$ cat config.mk
export PLATFORM = asap7
export DESIGN_NAME = seq_calculator
export DESIGN_NICKNAME = d
export VERILOG_FILES = /design/src/rtl/seq_calculator.sv
export SDC_FILE = /design/constraint.sdc
export NUM_CORES = 1
export LEC_CHECK = 0
export ABC_CLOCK_PERIOD_IN_PS = 740
export BUFFER_PORTS_ARGS = -buffer_cell BUFx2_ASAP7_75t_R
export CAP_MARGIN = 20
export CORE_ASPECT_RATIO = 1.4
export CORE_MARGIN = 1.2
export CORE_UTILIZATION = 35
export CORNER = WC
export CTS_CLUSTER_DIAMETER = 15
export DETAILED_ROUTE_END_ITERATION = 12
export MAX_ROUTING_LAYER = M5
export PLACE_DENSITY = 0.65
export SLEW_MARGIN = 20
export SYNTH_ARGS = -nofsm -noshare
export SYNTH_HDL_FRONTEND = slang
export SYNTH_SLANG_ARGS = --single-unit
$ cat constraint.sdc
# times in ps, capacitances in fF
create_clock -name clk -period 740 [get_ports clk]
set_input_delay 37 -clock clk [delete_from_list [all_inputs] [get_ports clk]]
set_output_delay 37 -clock clk [all_outputs]
set_load 2 [all_outputs]
$ cat src/rtl/seq_calculator.sv
// seq_calculator: handshaked add/sub/mul/div/mod on WIDTH-bit unsigned operands.
// Add/sub/mul and the error cases finish at accept time. Div/mod with a non-zero
// divisor run a restoring divider, MSB first, one step per cycle.
module seq_calculator #(
  parameter int unsigned WIDTH = 4
) (
  input  logic               clk,
  input  logic               rst,
  input  logic               in_valid,
  output logic               in_ready,
  input  logic [WIDTH-1:0]   a,
  input  logic [WIDTH-1:0]   b,
  input  logic [2:0]         oper,
  output logic               out_valid,
  input  logic               out_ready,
  output logic [2*WIDTH-1:0] out,
  output logic               err
);
  localparam int unsigned OW = 2 * WIDTH;
  localparam int unsigned CW = $clog2(WIDTH + 1);

  localparam logic [2:0] OP_ADD = 3'b000;
  localparam logic [2:0] OP_SUB = 3'b001;
  localparam logic [2:0] OP_MUL = 3'b010;
  localparam logic [2:0] OP_DIV = 3'b011;
  localparam logic [2:0] OP_MOD = 3'b100;

  typedef enum logic [1:0] {IDLE, BUSY, DONE} state_t;

  state_t           state_q, state_d;
  logic [WIDTH-1:0] rem_q, rem_d;
  logic [WIDTH-1:0] quo_q, quo_d;
  logic [WIDTH-1:0] dvs_q, dvs_d;
  logic [CW-1:0]    cnt_q, cnt_d;
  logic             mod_q, mod_d;
  logic [OW-1:0]    out_q, out_d;
  logic             err_q, err_d;
  logic             out_valid_q, out_valid_d;

  logic             accept;
  logic             slow_op;
  logic [OW-1:0]    fast_out;
  logic             fast_err;
  logic [WIDTH:0]   trial;
  logic [WIDTH:0]   diff;
  logic [WIDTH-1:0] rem_step;
  logic [WIDTH-1:0] quo_step;

  assign in_ready  = (state_q == IDLE);
  assign accept    = in_valid && in_ready;
  assign slow_op   = ((oper == OP_DIV) || (oper == OP_MOD)) && (b != '0);
  assign out_valid = out_valid_q;
  assign out       = out_q;
  assign err       = err_q;

  // Single-cycle results; the div/mod arms only apply to a zero divisor
  always_comb begin
    fast_out = '0;
    fast_err = 1'b0;
    case (oper)
      OP_ADD: fast_out = OW'(a) + OW'(b);
      OP_SUB: fast_out = OW'(a) - OW'(b);
      OP_MUL: fast_out = OW'(a) * OW'(b);
      OP_DIV: begin
        fast_out = OW'({WIDTH{1'b1}});
        fast_err = 1'b1;
      end
      OP_MOD: begin
        fast_out = OW'(a);
        fast_err = 1'b1;
      end
      default: fast_err = 1'b1;
    endcase
  end

  // One restoring step: shift in the next dividend bit, subtract if it fits
  always_comb begin
    trial = {rem_q, quo_q[WIDTH-1]};
    diff  = trial - {1'b0, dvs_q};
    if (diff[WIDTH]) begin
      rem_step = trial[WIDTH-1:0];
      quo_step = {quo_q[WIDTH-2:0], 1'b0};
    end else begin
      rem_step = diff[WIDTH-1:0];
      quo_step = {quo_q[WIDTH-2:0], 1'b1};
    end
  end

  // Next-state logic
  always_comb begin
    state_d = state_q;
    case (state_q)
      IDLE: if (accept) state_d = slow_op ? BUSY : DONE;
      BUSY: if (cnt_q == CW'(1)) state_d = DONE;
      DONE: if (out_ready) state_d = IDLE;
      default: state_d = IDLE;
    endcase
  end

  // Datapath and registered outputs
  always_comb begin
    rem_d       = rem_q;
    quo_d       = quo_q;
    dvs_d       = dvs_q;
    cnt_d       = cnt_q;
    mod_d       = mod_q;
    out_d       = out_q;
    err_d       = err_q;
    out_valid_d = out_valid_q;
    case (state_q)
      IDLE: begin
        if (accept) begin
          rem_d = '0;
          quo_d = a;
          dvs_d = b;
          cnt_d = CW'(WIDTH);
          mod_d = (oper == OP_MOD);
          if (!slow_op) begin
            out_d       = fast_out;
            err_d       = fast_err;
            out_valid_d = 1'b1;
          end
        end
      end
      BUSY: begin
        rem_d = rem_step;
        quo_d = quo_step;
        cnt_d = cnt_q - CW'(1);
        // The final step's combinational result goes straight to the output
        if (cnt_q == CW'(1)) begin
          out_d       = mod_q ? OW'(rem_step) : OW'(quo_step);
          err_d       = 1'b0;
          out_valid_d = 1'b1;
        end
      end
      DONE: if (out_ready) out_valid_d = 1'b0;
      default: out_valid_d = 1'b0;
    endcase
  end

  // State register with synchronous reset
  always_ff @(posedge clk) begin
    if (rst) begin
      state_q     <= IDLE;
      rem_q       <= '0;
      quo_q       <= '0;
      dvs_q       <= '0;
      cnt_q       <= '0;
      mod_q       <= 1'b0;
      out_q       <= '0;
      err_q       <= 1'b0;
      out_valid_q <= 1'b0;
    end else begin
      state_q     <= state_d;
      rem_q       <= rem_d;
      quo_q       <= quo_d;
      dvs_q       <= dvs_d;
      cnt_q       <= cnt_d;
      mod_q       <= mod_d;
      out_q       <= out_d;
      err_q       <= err_d;
      out_valid_q <= out_valid_d;
    end
  end
endmodule

== After elaboration in Yosys (flattened, before gate mapping) ==
Index checks and enable logic that the tools add are counted.
Widths: inputs -> output; s select.

* Input port bits: 15
* Register bits after elaboration: 28
* Output and inout bits: 11

* Reduce and logical (&&, ||, !) cells: 13
* Multiplexer cells: 29
* $mul: 1
* Equality and inequality tests: 11
* $add $sub $neg: 4

{| class="wikitable"
|+ Operator list
! operator !! number
|-
| $pmux 8 s5 || 1
|-
| $mux 8 || 3
|-
| $mux 4 || 4
|-
| $pmux 4 s2 || 2
|-
| $pmux 8 s2 || 1
|-
| $mux 1 || 9
|-
| $mul 4x4->8 || 1
|-
| $mux 2 || 4
|-
| $reduce_and 4->1 || 2
|-
| $eq 3x1->1 const B || 2
|-
| $eq 3x2->1 const B || 2
|-
| $ne 2x2->1 const B || 3
|-
| $pmux 2 s3 || 1
|-
| $pmux 3 s2 || 1
|-
| $add 4x4->5 || 1
|-
| $sub 4x4->5 || 1
|-
| $sub 5x4->5 || 1
|-
| $reduce_and 2->1 || 2
|-
| $reduce_bool 4->1 || 1
|-
| $eq 3x3->1 const B || 1
|-
| $logic_not 3->1 || 1
|-
| $mux 3 || 1
|-
| $pmux 1 s3 || 1
|-
| $reduce_and 3->1 || 1
|-
| other kinds (10) || 11
|}

== Logic depth before layout (Yosys ltp) ==
Gate-level depths: netlist of the first run.

* Word-level depth: 6
* Gate-level depth with buffers: 13

== Worst setup path before layout of the first run ==
No wires, ideal clock.

* Kind: in2reg
* Start point: input port b[1]
* End point: register out_q[4] (netlist: out[4])
* Buffers on the path: 1
* Stages: 12
* Slack: 123.6 ps
* Arrival time: 588.3 ps
* Path through: BUFx6f -> AND2x2 -> XNOR2x2 -> XNOR2x2 -> FAx1 -> INVx1 -> FAx1 -> XNOR2x2 -> XNOR2x2 -> OA211x2 -> OAI22x1 -> AND2x2

* Word-level cells in the longest chain between the ends: 5
* Elaborated cells on any way between the ends: 11
* Classes of those cells: 2 x add/sub; 1 x mul; 1 x eq/ne; 4 x mux; 3 x reduce/logical

{| class="wikitable"
|+ Ends and longest elaborated chain
! element !! RTL line !! text
|-
| start: declaration || 12 || <nowiki>input logic [WIDTH-1:0] b,</nowiki>
|-
| $mul 4x4->8, or another cell as far along || 63 || <nowiki>OP_MUL: fast_out = OW'(a) * OW'(b);</nowiki>
|-
| $pmux 8 s5 || 60 || <nowiki>case (oper)</nowiki>
|-
| $mux 8 || 118 || <nowiki>if (!slow_op) begin</nowiki>
|-
| $mux 8 || 112 || <nowiki>if (accept) begin</nowiki>
|-
| $pmux 8 s2 || 110 || <nowiki>case (state_q)</nowiki>
|-
| end signal: assignment || 160 || <nowiki>out_q <= out_d;</nowiki>
|-
| end: declaration || 36 || <nowiki>logic [OW-1:0] out_q, out_d;</nowiki>
|}

Several ways; a longest one is shown, not always the timed one. The select of a mux whose other input is x is not followed.
A chain may end at the register's enable or synchronous reset.

== Worst setup path after layout of the first run ==
* Start point: register dvs_q[0]
* End point: register out_q[3] (netlist: out[3])

* Word-level cells in the longest chain between the ends: 5

{| class="wikitable"
|+ Ends and longest elaborated chain
! element !! RTL line !! text
|-
| start: declaration || 33 || <nowiki>logic [WIDTH-1:0] dvs_q, dvs_d;</nowiki>
|-
| start signal: assignment || 157 || <nowiki>dvs_q <= dvs_d;</nowiki>
|-
| $sub 5x4->5 || 79 || <nowiki>diff = trial - {1'b0, dvs_q};</nowiki>
|-
| $mux 4 || 80 || <nowiki>if (diff[WIDTH]) begin</nowiki>
|-
| $mux 4 || 131 || <nowiki>out_d = mod_q ? OW'(rem_step) : OW'(quo_step);</nowiki>
|-
| $mux 8 || 130 || <nowiki>if (cnt_q == CW'(1)) begin</nowiki>
|-
| $pmux 8 s2 || 110 ||
|}

No other way between the ends. The select of a mux whose other input is x is not followed.

==> results by stage, run 1 <==
Power and ir drop:
- Of the total power, the share spent switching nets is 0.361.
- Of the total power, the clock network draws 0.145.
- The worst ir drop on vdd is ~0.0011 V.
- In this run the static leakage power is 418 nW.
- For this design the total switching power over the nets is 45.6 uW.
- Of the total power, registers draw 0.365.
- In this run the power density over the cells is 3270 nW/um2.
- Internal power comes to about 80 uW.
- The proportion of power drawn by combinational gates is 0.490.

Global routing:
- The number of global-route vias before repair is 2328.
- The fraction of M4 tracks used by global routing is 0.00502.
- The pin count of the biggest net entering global routing is 17.
- The aggregate global-route resource usage is 0.0692.
- The wire length of the first global-routing pass is around 1100 um.
- In the global route stage, M3 resource usage came out at 0.124.
- Summed over all layers, the global routing overflow is 0.
- The layer with the highest usage after global routing is M3.
- For this run, global-route usage on M2 was measured as 0.111.

Drt:
- The routed design uses around 400 um of M3 wire.
- Summed over all layers, the routed wires come to approximately 700 um.
- The count of nets left with antenna violations after detail routing is 0.
- The number of search-and-repair iterations in the first detailed-routing pass is 4.
- The M4 wire length is a little over 30 um.
- The detailed router put a total of roughly 250 um of wire on M2.
- After detailed routing, the number of vias per cell comes to around 6.5.
- The first routing iteration left 81 violations.
- The number of remaining DRC errors is 0.
- Detailed routing inserted a total of 2541 vias.
- The routed wire length per instance is approximately 1.8 um.

Clocking:
- Counting along the longest clock path gives a buffer depth of 2.
- Counting every sink on the clock net gives 28.
- In this run the clock root is driven by a BUFx4_ASAP7_75t_R.
- The clock reaches the later pin of the worst-skew pair after approximately 80 ps.
- In this run the number of H-tree levels came out at 1.
- In this run, CTS created clock tree buffers numbering 3.
- Clock-pin slew was measured on the worst setup and hold paths at roughly 45 ps.
- The CTS tree is done.

STA:
- The count of final max-slew check failures is 0.
- The setup TNS is 0 ps.
- For the pin with the worst max-slew slack, the measured transition is roughly 210 ps.
- In this run the tightest slew margin relative to its limit is 0.337.
- The post-route minimum period is roughly 590 ps.
- Dividing the final minimum period by the clock period gives 0.791.
- Between clock sinks in the finished design, the worst skew comes to about 6 ps.
- Timing would allow up to 1.71 GHz.
- Setup repair after global routing left no endpoint under its margin.
- The number of hold violations in the final report came to 0.
- The total setup violations reported at the end of the flow is 0.

Finish:
- The commonest non-fill, non-tap cell in the layout is INVx1_ASAP7_75t_R.
- The layout-stage area growth over the synthesis result is 7.27%.
- In the final layout, the share of cells above drive strength 1 is 0.423.
- Once layout is complete, the utilization of the core stands at 0.391.
- The count of antenna diodes in the layout is 0.
- The number of nets in the layout is 330.
- The layout has between 500 and 600 filler cells.
- In the layout the commonest cells are INVx1_ASAP7_75t_R (36), DFFHQNx1_ASAP7_75t_R (28), BUFx2_ASAP7_75t_R (27).

Floorplan:
- The width of the chip is about 11 um.
- The die covers 158 um2.
- The height of the die is between 10 and 15 um.
- The starting utilization of the core area is 0.364.
- The number of ports placed on the die boundary is 26.
- The region available for standard cell placement spans roughly 99 um2.
- The floorplan has 43 rows.

Logic synthesis:
- The post-synthesis simple-gate area fraction is 0.229.
- Of the total synthesized cell area, the portion taken by XOR and XNOR cells is 0.0994.
- The synthesized-area fraction occupied by adder cells is 0.0800.
- The mean area per synthesized cell is 0.122 um2.
- The count of different cell masters after synthesis is 40.
- The cell count after synthesis came out at 296.
- For this run, the number of Yosys warnings is 1.
- The number of nets handed over by synthesis was between 300 and 400.
- The mapped netlist covers ~36 um2.
- The share of synthesized area occupied by flip-flops and latches is 0.226.
- The complex-gate fraction of the synthesized area is 0.254.
- By area, the combinational part of the netlist is dominated by compound AO/OA/AOI/OAI gates.
- The synthesized design contains 28 register bits.

Setup path:
- The data required time at the worst endpoint is 802 ps.
- The critical path is of the flip-flop to flip-flop type.
- STA classifies the critical path endpoint as a flip-flop.
- The endpoint arrival time on the critical path is ~650 ps.
- STA classifies the critical path startpoint as a flip-flop.
- In this run the worst path has a maximum fanout of 3.

Placed design:
- Port buffering added 25 buffers.
- Detailed placement ended at an HPWL of 565 um.
- The congestion estimate from routability-driven global placement came to ~0.65.

Hold path:
- The min-delay analysis places its worst path in the category primary input to flip-flop.

Status:
- The flow ran to the end, and the final reports show no timing, DRC or antenna violations.

Job:
- The reported max-cap violation count is 0.
[cell usage after synthesis (all sizes together)]
cell type  count  share of area
AND3          13          0.032
AO32           2         0.0065
OA21          16          0.045
OA222          3          0.015
OAI22          6          0.024
AO21          19          0.046
BUF           22          0.063
AND4           1         0.0028
DFFHQN        28           0.23
AOI21          5          0.016
INV           39          0.048
AND2          24          0.061
OR2            3         0.0073
XOR2           4          0.018
AO222          1         0.0048
OA22           2         0.0081
FA             9          0.051
MAJ            8          0.029
OR3            6          0.015
OAI21          3         0.0097
OA211         15          0.048
AO221          2         0.0081
AO22           2         0.0073
NAND2         26          0.068
AOI211         3          0.015
NOR2          10          0.024
NOR3           1         0.0044
XNOR2         18          0.081
OR4            5          0.015
[metrics by stage]
stage	std cells	hold WS (ps)	setup slack, ps	area (um2)	total power, mW
2_1_floorplan	296	50.2	124	36.1	0.104
3_5_place_dp	386	81.8	71.0	38.2	0.110
6_report	391	6.09	155	38.7	0.127
5_1_grt	391	8.71	139	38.7	0.131
3_3_place_gp	386	82.6	83.6	38.2	0.109
4_1_cts	391	7.44	157	38.7	0.127
[kinds of logic (layout without fill, tap and decap cells)]
logic type                 after synthesis  count (layout)
and+or+nand+nor                         89              89
AOI/OAI and AO/OA                       79              79
buffers and inverters                   61              70
DFF                                     28              28
xor gates and xnor gates                22              22
adders and majority gates               17              17
[sequential cells by signal, summed over array words and instances, names as in the netlist, 2 cells and up]
signal and count:
state_q 2, out 8, quo_q 4, dvs_q 4, cnt_q 3, rem_q 4
[cell type report]
| cell class | count | area (um2) | area share |
|---|---|---|---|
| flip-flops and latches | 28 | 8.16 | 0.211 |
| repair buffers | 27 | 1.97 | 0.0508 |
| multi-input cells | 207 | 23.9 | 0.617 |
| well taps | 86 | 2.51 | 0.0648 |
| inverters | 39 | 1.75 | 0.0452 |
| clock buffers | 4 | 0.423 | 0.0109 |
[layer usage]
| layer | up-vias | part of all wire |
|---|---|---|
| M1 | 987 | - |
| M2 | 1420 | 0.36 |
| M3 | 112 | 0.56 |
| M4 | 22 | 0.045 |
| M5 | 0 | 0.025 |
| M6 | 0 | 0 |
| M7 | - | 0 |
[critical path: stages, from the launching register on]
cell                  delay [ps]
DFFHQNx1_ASAP7_75t_R          81
INVx1_ASAP7_75t_R             28
AND2x2_ASAP7_75t_R            37
FAx1_ASAP7_75t_R              24
INVx1_ASAP7_75t_R             28
FAx1_ASAP7_75t_R              39
FAx1_ASAP7_75t_R              63
XNOR2x2_ASAP7_75t_R           71
AND2x2_ASAP7_75t_R            30
AO21x1_ASAP7_75t_R            39
OR2x2_ASAP7_75t_R             38
OA21x2_ASAP7_75t_R            27
OA222x2_ASAP7_75t_R           47
NOR2x1_ASAP7_75t_R            16
[power groups by stage]
stage / combinational, mW / clock [mW] / sequential (mW)
after floorplan: 0.0575 / 0 / 0.0466
after global placement: 0.0616 / 0 / 0.0477
after detailed placement: 0.0619 / 0 / 0.0477
after CTS: 0.0622 / 0.0184 / 0.0462
after global routing: 0.0650 / 0.0193 / 0.0465
final: 0.0621 / 0.0183 / 0.0462
[path summary, 6_finish.rpt]
check | from | end | slack, ps | cells after the start
hold reg to reg | quo_q[2]$_SDFFE_PP0P_ | quo_q[2]$_SDFFE_PP0P_ | 91 | 1
hold / removal | rst | state_q[1]$_SDFFE_PP0P_ | 6 | 2
setup reg to reg | dvs_q[0]$_SDFFE_PP0P_ | out[3]$_SDFFE_PP0P_ | 155 | 13
setup / recovery | dvs_q[0]$_SDFFE_PP0P_ | out[3]$_SDFFE_PP0P_ | 155 | 13
[repair_timing]
| item | CTS | global route |
|---|---|---|
| hold buffers | 1 | 0 |
| setup buffers | 0 | 0 |
| gates resized for setup | 0 | 0 |
| setup endpoints to repair | 0 | 0 |
| hold endpoints to repair | 1 | 0 |
(Power assumes the default switching activity.)
==> run 2: changes to the inputs <==
Settings changed: ABC_AREA set to 1, ABC_CLOCK_PERIOD_IN_PS 740 to 570.
Clock period 740 ps to 570 ps, I/O delays scaled along.
==> run 2 against run 1 <==
Final cell count rose by 23%. Sequential power rose by 48%. Combinational power rose by 92%. Synthesized cell count rose by 17%. Die area rose by 5.1%. Via count rose by 8.7%. Critical path type unchanged. Largest cell class unchanged.
==> results by stage, run 2 <==
Status:
- Status: completed (unchanged).

Setup path:
- The capturing element type of the critical path is a flip-flop (unchanged).
- The capturing point of the worst reg2reg path is out[2]$_SDFFE_PP0P_ (was out[3]$_SDFFE_PP0P_).
- The cell type of the slowest stage on the worst timing path was DFFHQNx1_ASAP7_75t_R (unchanged).
- The startpoint of the most critical register-to-register path is quo_q[3]$_SDFFE_PP0P_ (was dvs_q[0]$_SDFFE_PP0P_).
- Sequence of cells on the critical path: INVx1 > NOR2x1 > FAx1 > INVx1 > FAx1 > FAx1 > XOR2x2 > INVx2 > NOR2x1 > AO21x1 > AO21x1 > AND3x1 > AO21x1 > AOI21x1 (was INVx1 > AND2x2 > FAx1 > INVx1 > FAx1 > FAx1 > XNOR2x2 > AND2x2 > AO21x1 > OR2x2 > OA21x2 > OA222x2 > NOR2x1).
- The buffer and inverter count on the worst path is 3 (was 2).
- The data required time at the worst endpoint is 631 ps (was 802 ps).
- The minimum setup slack among reg-to-reg paths is 14 ps (was 155 ps).
- The cell family contributing the most delay on the critical path is compound AO/OA/AOI/OAI gates (was adder cells).
- The source of the critical timing path is quo_q[3]$_SDFFE_PP0P_ (was dvs_q[0]$_SDFFE_PP0P_).
- The largest driver fanout on the critical path is 7 (was 3).
- The number of cells on the critical path is 14 (was 13).
- The highest cell delay on the worst timing path is 81 ps (about the same).
- The endpoint arrival time on the critical path is 617 ps (was 648 ps).
- The cell count of the worst reg-to-reg path is 14 (was 13).
- The kind of launch point of the worst setup path is a flip-flop (unchanged).
- The critical path capture point is out[2]$_SDFFE_PP0P_ (was out[3]$_SDFFE_PP0P_).
- The type of the worst setup path is flip-flop to flip-flop (unchanged).

Power and ir drop:
- The leakage power is 485 nW (was 418 nW).
- The total power consumption of the routed design is 211 uW (was 127 uW).
- The power density over cell area came to 4850 nW/um2 (was 3270 nW/um2).
- The worst ir drop on vdd is 0.00137 V (was 0.00111 V).

Floorplan:
- The total number of placement rows is 45 (was 43).
- The width of the chip is 11.2 um (was 11.0 um).
- The starting utilization of the core area was 0.359 (was 0.364).
- The height of the die is 14.8 um (was 14.4 um).
- The number of ports placed on the die boundary was 26 (unchanged).
- The die outline area is 166 um2 (was 158 um2).
- The placeable core area is 107 um2 (was 99.1 um2).

Clocking:
- The worst-case clock buffer depth came to 2 (unchanged).
- The TritonCTS sink count is 28 (unchanged).
- The clock transition at the registers of the reported paths is 43 ps (was 45 ps).
- The number of levels the H-tree was split into is 1 (unchanged).
- The CTS tree is done (unchanged).
- The later-pin clock latency in the skew report is 81 ps (was 80 ps).
- The number of buffers created by CTS is 3 (unchanged).
- The clock tree root buffer cell is BUFx4_ASAP7_75t_R (unchanged).

Logic synthesis:
- The number of flip-flops and latches in the synthesized netlist is 28 (unchanged).
- The instance count of the mapped netlist is 346 (was 296).
- The most used standard cell by instance count after synthesis is INVx1_ASAP7_75t_R (unchanged).
- The largest area contributor in the netlist is DFFHQNx1_ASAP7_75t_R (unchanged).
- The mean area per synthesized cell is 0.111 um2 (was 0.122 um2).
- Commonest cells in the netlist: INVx1_ASAP7_75t_R (67), NAND2x1_ASAP7_75t_R (32), DFFHQNx1_ASAP7_75t_R (28), NOR2x1_ASAP7_75t_R (28), OA21x2_ASAP7_75t_R (28) (was INVx1_ASAP7_75t_R (36), DFFHQNx1_ASAP7_75t_R (28), NAND2x1_ASAP7_75t_R (23)).
- The total standard cell area after synthesis was 38.4 um2 (was 36.1 um2).
- The total nets after synthesis is 370 (was 320).
- The top cell type's share of synthesized area was 0.213 (was 0.226).
- The count of different cell masters after synthesis came to 35 (was 40).
- The fraction of synthesis flops using an asynchronous set or reset pin was 0 (unchanged).
- Cells taking the most area after synthesis: DFFHQNx1_ASAP7_75t_R (21%), INVx1_ASAP7_75t_R (7.6%), OA21x2_ASAP7_75t_R (7.4%) (was DFFHQNx1_ASAP7_75t_R (23%), XNOR2x2_ASAP7_75t_R (6.7%), NAND2x1_ASAP7_75t_R (5.6%)).
- The share of synthesized area occupied by flip-flops and latches is 0.213 (was 0.226).
- The yosys synthesis warning count is 1 (unchanged).
- The commonest register cell after synthesis is DFFHQNx1_ASAP7_75t_R (unchanged).

Drt:
- The number of DRC markers after the initial detailed-route iteration is 55 (was 81).
- The routed wire length per instance is 1.50 um (was 1.77 um).
- The number of remaining DRC errors was 0 (unchanged).
- The count of nets left with antenna violations after detail routing came to 0 (unchanged).
- The routed via count is 2763 (was 2541).
- The routed wire length was 718 um (was 691 um).
- The number of search-and-repair iterations in the first detailed-routing pass is 4 (unchanged).
- The via-per-instance ratio is 5.77 (was 6.50).

STA:
- The top achievable clock speed is 1.80 GHz (was 1.71 GHz).
- The total setup violations reported at the end of the flow was 0 (unchanged).
- The setup TNS is 0 ps (unchanged).
- The hold slack is 10.2 ps (was 6.09 ps).
- The clock skew after layout is 4.90 ps (was 6.13 ps).
- The number of hold violations in the final report is 0 (unchanged).
- The portion of the clock cycle consumed by the worst path in the final layout was 0.975 (was 0.791).
- The normalized max-slew margin is 0.414 (was 0.337).
- The count of final max-slew check failures came to 0 (unchanged).
- Setup repair after global routing missed its margin: yes (was no).
- The actual transition at the worst max-transition pin is 187 ps (was 212 ps).
- The post-route minimum period is 556 ps (was 585 ps).
- The post-layout worst setup margin is 14.1 ps (was 155 ps).

Finish:
- The number of flip-flops under the largest register name is 8 (unchanged).
- The commonest non-fill, non-tap cell in the layout is INVx1_ASAP7_75t_R (unchanged).
- The layout-stage area growth over the synthesis result is 13.4% (was 7.27%).
- The ratio of cells with drive above 1 in the final layout is 0.339 (was 0.423).
- The number of fill cells in the layout came to 566 (was 518).
- The multi-input logic area is 25.3 um2 (was 23.9 um2).
- The number of nets in the layout is 414 (was 330).
- Top library cells by usage in the layout, fill and taps aside: INVx1_ASAP7_75t_R (66), BUFx2_ASAP7_75t_R (53), NAND2x1_ASAP7_75t_R (32) (was INVx1_ASAP7_75t_R (36), DFFHQNx1_ASAP7_75t_R (28), BUFx2_ASAP7_75t_R (27)).
- The final standard cell area without fillers is 43.5 um2 (was 38.7 um2).
- The sequential cell area in the final layout was 8.16 um2 (unchanged).
- The count of antenna diodes in the layout came to 0 (unchanged).

Global routing:
- The aggregate global-route resource usage is 0.0737 (was 0.0692).
- The number of global-route vias before repair came to 2837 (was 2328).
- The sum of overflow across all layers after global routing is 0 (unchanged).
- The wire length of the first global-routing pass came to 1220 um (was 1120 um).
- The pin count of the biggest net entering global routing was 18 (was 17).

Placed design:
- The post-placement cell area is 42.6 um2 (was 38.2 um2).
- The number of buffers added on ports was 25 (unchanged).
- The worst slack at placement is -1.22 ps (was 71.0 ps).
- The final estimated routing congestion in global placement is 0.632 (was 0.647).
- The total half-perimeter wirelength after legalization and detailed placement was 605 um (was 565 um).

Hold path:
- The path category of the worst min-delay check is primary input to flip-flop (unchanged).
- The number of stages on the worst hold path was 3 (was 2).

Job:
- The reported max-cap violation count came to 0 (unchanged).
==> run 2: changes by cell type after synthesis, moves of 7 or more <==
cell | before | now
AOI21x1_ASAP7_75t_R | 5 | 21
BUFx2_ASAP7_75t_R | 12 | 5
INVx1_ASAP7_75t_R | 36 | 67
NAND2x1_ASAP7_75t_R | 23 | 32
NOR2x1_ASAP7_75t_R | 10 | 28
OA211x2_ASAP7_75t_R | 15 | 1
OA21x2_ASAP7_75t_R | 16 | 28
OAI21x1_ASAP7_75t_R | 3 | 14
XNOR2x2_ASAP7_75t_R | 15 | 1
==> run 2: stage by stage <==
stage	utilization	cells
detailed placement	0.399	469
floorplan	-	346
global route	0.407	479
CTS	0.405	477
global placement	0.399	469
finish	0.407	479
==> run 2: timing repair <==
| action | in CTS | in global routing |
|---|---|---|
| hold buffers | 4 | 0 |
| setup buffers | 0 | 2 |
| resized for setup | 0 | 1 |
| endpoints found under the hold margin | 10 | 0 |
| setup endpoints to repair | 0 | 3 |
==> run 2: how the worst min path moves through the flow <==
| stage | endpoint | from | slack (ps) |
|---|---|---|---|
| 6_report | state_q[0]$_SDFFE_PP0P_ | in_valid | 10 |
| 5_1_grt | state_q[0]$_SDFFE_PP0P_ | in_valid | 9 |
| 4_1_cts | state_q[0]$_SDFFE_PP0P_ | in_valid | 7 |
| 3_5_place_dp | state_q[1]$_SDFFE_PP0P_ | out_ready | 80 |
| 3_3_place_gp | state_q[1]$_SDFFE_PP0P_ | out_ready | 80 |
| 2_1_floorplan | quo_q[0]$_SDFFE_PP0P_ | rst | 42 |
==> run 2: worst reg2reg max path, delay by kind of cell, from the launching register on <==
kind                       cells  stage delay [ps]
DFF                            1               81
AOI/OAI and AO/OA              4              126
adders and majority gates      3              123
and+or+nand+nor                3               65
xor gates and xnor gates       1               67
buffers and inverters          3               75
==> run 2: logic make-up after synthesis <==
logic type / share of synthesized area
AO/OA/AOI/OAI: 0.284
XOR/XNOR: 0.0468
adder cells (fa/ha/maj): 0.0582
buffers and inverters: 0.128
flip-flops: 0.213
AND/OR/NAND/NOR: 0.270
==> run 2: layout make-up <==
cell class	instances	area share
multi-input combinational	234	0.581
sequential	28	0.188
timing repair buffer	54	0.0908
inverter	69	0.0704
tap	90	0.0603
clock buffer	4	0.00972
==> run 2: per-layer routing <==
metal	global-route usage	wire, um	vias up
M7	-	0	-
M6	-	0	0
M5	0.0180	17	0
M4	0.00758	25	13
M3	0.135	402	76
M2	0.109	272	1509
M1	-	-	1165
==> run 2: power breakdown <==
part / switching, mW / internal (mW)
Sequential: 0.00654 / 0.0616
Clock: 0.0135 / 0.00998
Combinational: 0.0642 / 0.0544
==> run 3: changes to the inputs <==
Settings changed: ABC_CLOCK_PERIOD_IN_PS 570 to 460, PLACE_DENSITY 0.65 to 0.66.
Clock period 570 ps to 460 ps, I/O delays scaled along.
==> run 3 against run 2 <==
The run now ends with setup timing unresolved. Global-route usage is 0.42 points higher. Count of clock-buffer cells in the layout stayed put. Die area stayed put. Largest cell class unchanged. Critical path depth stayed put. Clock power is 26% higher. Final cell count is 9.0% higher. Combinational power is 41% higher. Largest power group unchanged.
==> results by stage, run 3 (synthesis results as in run 2) <==
Status:
- Status: complete, but fails checks (was completed).
- The checks that failed: setup timing.

Power and ir drop:
- The proportion of total power due to net switching is 0.392 (was 0.400).
- The part of the total power dissipated in the clock network was 0.105 (was 0.112).
- The total power consumption of the routed design is 281 uW (was 211 uW).
- The net switching power is 110 uW (was 84.3 uW).
- The worst ir drop on vdd is 0.00199 V (was 0.00137 V).
- The power density over cell area is 5990 nW/um2 (was 4850 nW/um2).
- The sequential fraction of design power came to 0.295 (was 0.324).
- The proportion of power drawn by combinational gates is 0.599 (was 0.565).
- The leakage power was 549 nW (was 485 nW).
- The internal power consumption is 170 uW (was 126 uW).

Drt:
- The routed via count is 2934 (was 2763).
- The M2 layer wirelength in the final routing is 259 um (was 272 um).
- The number of remaining DRC errors is 0 (unchanged).
- The routed wire length per instance is 1.47 um (was 1.50 um).
- The via-per-instance ratio is 5.62 (was 5.77).
- The number of search-and-repair iterations in the first detailed-routing pass is 4 (unchanged).
- The total length of routed M3 wires is 450 um (was 402 um).
- The number of DRC markers after the initial detailed-route iteration is 47 (was 55).
- The routed wire length is 765 um (was 718 um).
- The count of nets left with antenna violations after detail routing is 0 (unchanged).
- The M4 wire length came to 27 um (was 25 um).

Clocking:
- The CTS tree is done (unchanged).
- The clock tree root buffer cell is BUFx4_ASAP7_75t_R (unchanged).
- The number of levels the H-tree was split into is 1 (unchanged).
- The clock transition at the registers of the reported paths is 43 ps (about the same).
- The TritonCTS sink count was 28 (unchanged).
- The worst-case clock buffer depth is 2 (unchanged).
- The later-pin clock latency in the skew report was 81 ps (about the same).
- The number of buffers created by CTS is 3 (unchanged).

Finish:
- The number of flip-flops under the largest register name was 8 (unchanged).
- The number of fill cells in the layout is 581 (was 566).
- The ratio of cells with drive above 1 in the final layout came to 0.410 (was 0.339).
- The layout-stage area growth over the synthesis result is 22.3% (was 13.4%).
- The final standard cell area without fillers is 46.9 um2 (was 43.5 um2).
- The count of antenna diodes in the layout is 0 (unchanged).
- Top library cells by usage in the layout, fill and taps aside: BUFx2_ASAP7_75t_R (82), INVx1_ASAP7_75t_R (65), NAND2x1_ASAP7_75t_R (31) (was INVx1_ASAP7_75t_R (66), BUFx2_ASAP7_75t_R (53), NAND2x1_ASAP7_75t_R (32)).
- The number of nets in the layout is 457 (was 414).
- The commonest non-fill, non-tap cell in the layout is BUFx2_ASAP7_75t_R (was INVx1_ASAP7_75t_R).
- The post-layout utilization of the core came to 0.439 (was 0.407).

Global routing:
- The fraction of M4 tracks used by global routing came to 0.00685 (was 0.00758).
- The sum of overflow across all layers after global routing was 0 (unchanged).
- The wire length of the first global-routing pass was 1290 um (was 1220 um).
- The global routing usage on M2 is 0.109 (about the same).
- The aggregate global-route resource usage was 0.0779 (was 0.0737).
- The number of global-route vias before repair was 2962 (was 2837).
- The pin count of the biggest net entering global routing is 18 (unchanged).
- The layer with the highest usage after global routing is M3 (unchanged).
- The M3 track utilization from global routing is 0.147 (was 0.135).

Setup path:
- The capturing element type of the critical path is a flip-flop (unchanged).
- The cell type of the slowest stage on the worst timing path is DFFHQNx1_ASAP7_75t_R (unchanged).
- The data required time at the worst endpoint was 520 ps (was 631 ps).
- The largest driver fanout on the critical path was 7 (unchanged).
- The startpoint of the most critical register-to-register path is quo_q[3]$_SDFFE_PP0P_ (unchanged).
- The endpoint arrival time on the critical path is 618 ps (was 617 ps).
- Sequence of cells on the critical path: INVx2 > NOR2x1 > FAx1 > INVx1 > FAx1 > FAx1 > XOR2x2 > INVx2 > NOR2x1 > AO21x1 > AO21x1 > AND3x1 > AO21x1 > AOI21x1 (was INVx1 > NOR2x1 > FAx1 > INVx1 > FAx1 > FAx1 > XOR2x2 > INVx2 > NOR2x1 > AO21x1 > AO21x1 > AND3x1 > AO21x1 > AOI21x1).
- The cell count of the worst reg-to-reg path is 14 (unchanged).
- The type of the worst setup path is flip-flop to flip-flop (unchanged).
- The capturing point of the worst reg2reg path is out[2]$_SDFFE_PP0P_ (unchanged).
- The minimum setup slack among reg-to-reg paths was -99 ps (was 14 ps).
- The kind of launch point of the worst setup path is a flip-flop (unchanged).
- The highest cell delay on the worst timing path was 87 ps (was 81 ps).

STA:
- The total setup violations reported at the end of the flow is 9 (was 0).
- The hold slack is 4.27 ps (was 10.2 ps).
- The count of final max-slew check failures is 0 (unchanged).
- The clock skew after layout was 4.80 ps (was 4.90 ps).
- The portion of the clock cycle consumed by the worst path in the final layout is 1.21 (was 0.975).
- Setup repair after global routing missed its margin: yes (unchanged).
- The actual transition at the worst max-transition pin is 177 ps (was 187 ps).
- The normalized max-slew margin is 0.446 (was 0.414).
- The post-route minimum period is 559 ps (was 556 ps).
- The top achievable clock speed was 1.79 GHz (was 1.80 GHz).
- The post-layout worst setup margin is -98.6 ps (was 14.1 ps).
- The number of hold violations in the final report is 0 (unchanged).

Floorplan:
- The die outline area is 166 um2 (unchanged).
- The number of ports placed on the die boundary is 26 (unchanged).
- The starting utilization of the core area is 0.359 (unchanged).
- The width of the chip is 11.2 um (unchanged).
- The placeable core area is 107 um2 (unchanged).
- The total number of placement rows is 45 (unchanged).
- The height of the die is 14.8 um (unchanged).

Hold path:
- The hold path endpoint was state_q[0]$_SDFFE_PP0P_ (unchanged).
- The path category of the worst min-delay check was primary input to flip-flop (unchanged).
- The number of stages on the worst hold path is 3 (unchanged).
- The worst hold path startpoint is in_valid (unchanged).

Placed design:
- The number of buffers added on ports is 25 (unchanged).
- The post-placement cell area is 45.9 um2 (was 42.6 um2).
- The total half-perimeter wirelength after legalization and detailed placement is 654 um (was 605 um).
- The final estimated routing congestion in global placement came to 0.633 (was 0.632).
- The worst slack at placement is -96.5 ps (was -1.22 ps).

Job:
- The reported max-cap violation count came to 0 (unchanged).
run 3: cell types whose count changed in the layout (fill, tap and decap cells not counted):
cell / before / now
BUFx2_ASAP7_75t_R: 53 / 82
INVx2_ASAP7_75t_R: 3 / 4
NAND2x2_ASAP7_75t_R: 3 / 4
BUFx3_ASAP7_75t_R: 1 / 15
NAND2x1_ASAP7_75t_R: 32 / 31
INVx1_ASAP7_75t_R: 66 / 65
run 3: worst max-delay path, delay by kind of cell (launching register included):
| family | cells | cell delay (ps) |
|---|---|---|
| buffers and inverters | 3 | 70 |
| DFF | 1 | 87 |
| adders and majority gates | 3 | 123 |
| and+or+nand+nor | 3 | 63 |
| AOI/OAI and AO/OA | 4 | 127 |
| xor gates and xnor gates | 1 | 67 |
run 3: worst max path at each step:
stage,cells after the start,endpoint,slack [ps],start
final,14,out[2]$_SDFFE_PP0P_,-99,quo_q[3]$_SDFFE_PP0P_
after global routing,14,out[2]$_SDFFE_PP0P_,-119,quo_q[3]$_SDFFE_PP0P_
after CTS,14,out[2]$_SDFFE_PP0P_,-96,quo_q[3]$_SDFFE_PP0P_
after detailed placement,14,out[2]$_SDFFE_PP0P_,-96,quo_q[3]$_SDFFE_PP0P_
after global placement,14,out[3]$_SDFFE_PP0P_,-87,b[2]
after floorplan,13,out[3]$_SDFFE_PP0P_,-119,a[0]
run 3: repair_timing:
| action | 4_1_cts | 5_1_grt |
|---|---|---|
| pin swaps | 6 | 9 |
| endpoints found under the setup margin | 9 | 11 |
| setup buffers | 0 | 4 |
| hold buffers | 3 | 0 |
| endpoints found under the hold margin | 9 | 0 |
| gates resized for setup | 3 | 3 |
run 3: power groups by stage:
stage | clock network (mW) | registers, mW | logic, mW
2_1_floorplan | 0 | 0.0847 | 0.128
3_3_place_gp | 0 | 0.0856 | 0.161
3_5_place_dp | 0 | 0.0857 | 0.162
4_1_cts | 0.0300 | 0.0831 | 0.165
5_1_grt | 0.0313 | 0.0837 | 0.176
6_report | 0.0296 | 0.0829 | 0.168
run 3: per-stage QoR:
step | cells | setup TNS, ps
floorplan | 346 | -724
global placement | 511 | -763
detailed placement | 511 | -841
CTS | 518 | -628
global route | 522 | -831
finish | 522 | -667
run 3: cell type report:
cell class	instances	area, um2	share of cell area
inverters	69	3.08	0.0656
well taps	90	2.62	0.0560
clock buffers	4	0.423	0.00901
multi-input cells	234	25.3	0.540
flip-flops and latches	28	8.16	0.174
repair buffers	97	7.29	0.155
run 3: routing by layer:
metal	up-vias	share of wire
M7	-	0
M6	0	0
M5	0	0.037
M4	18	0.035
M3	76	0.59
M2	1590	0.34
M1	1250	-
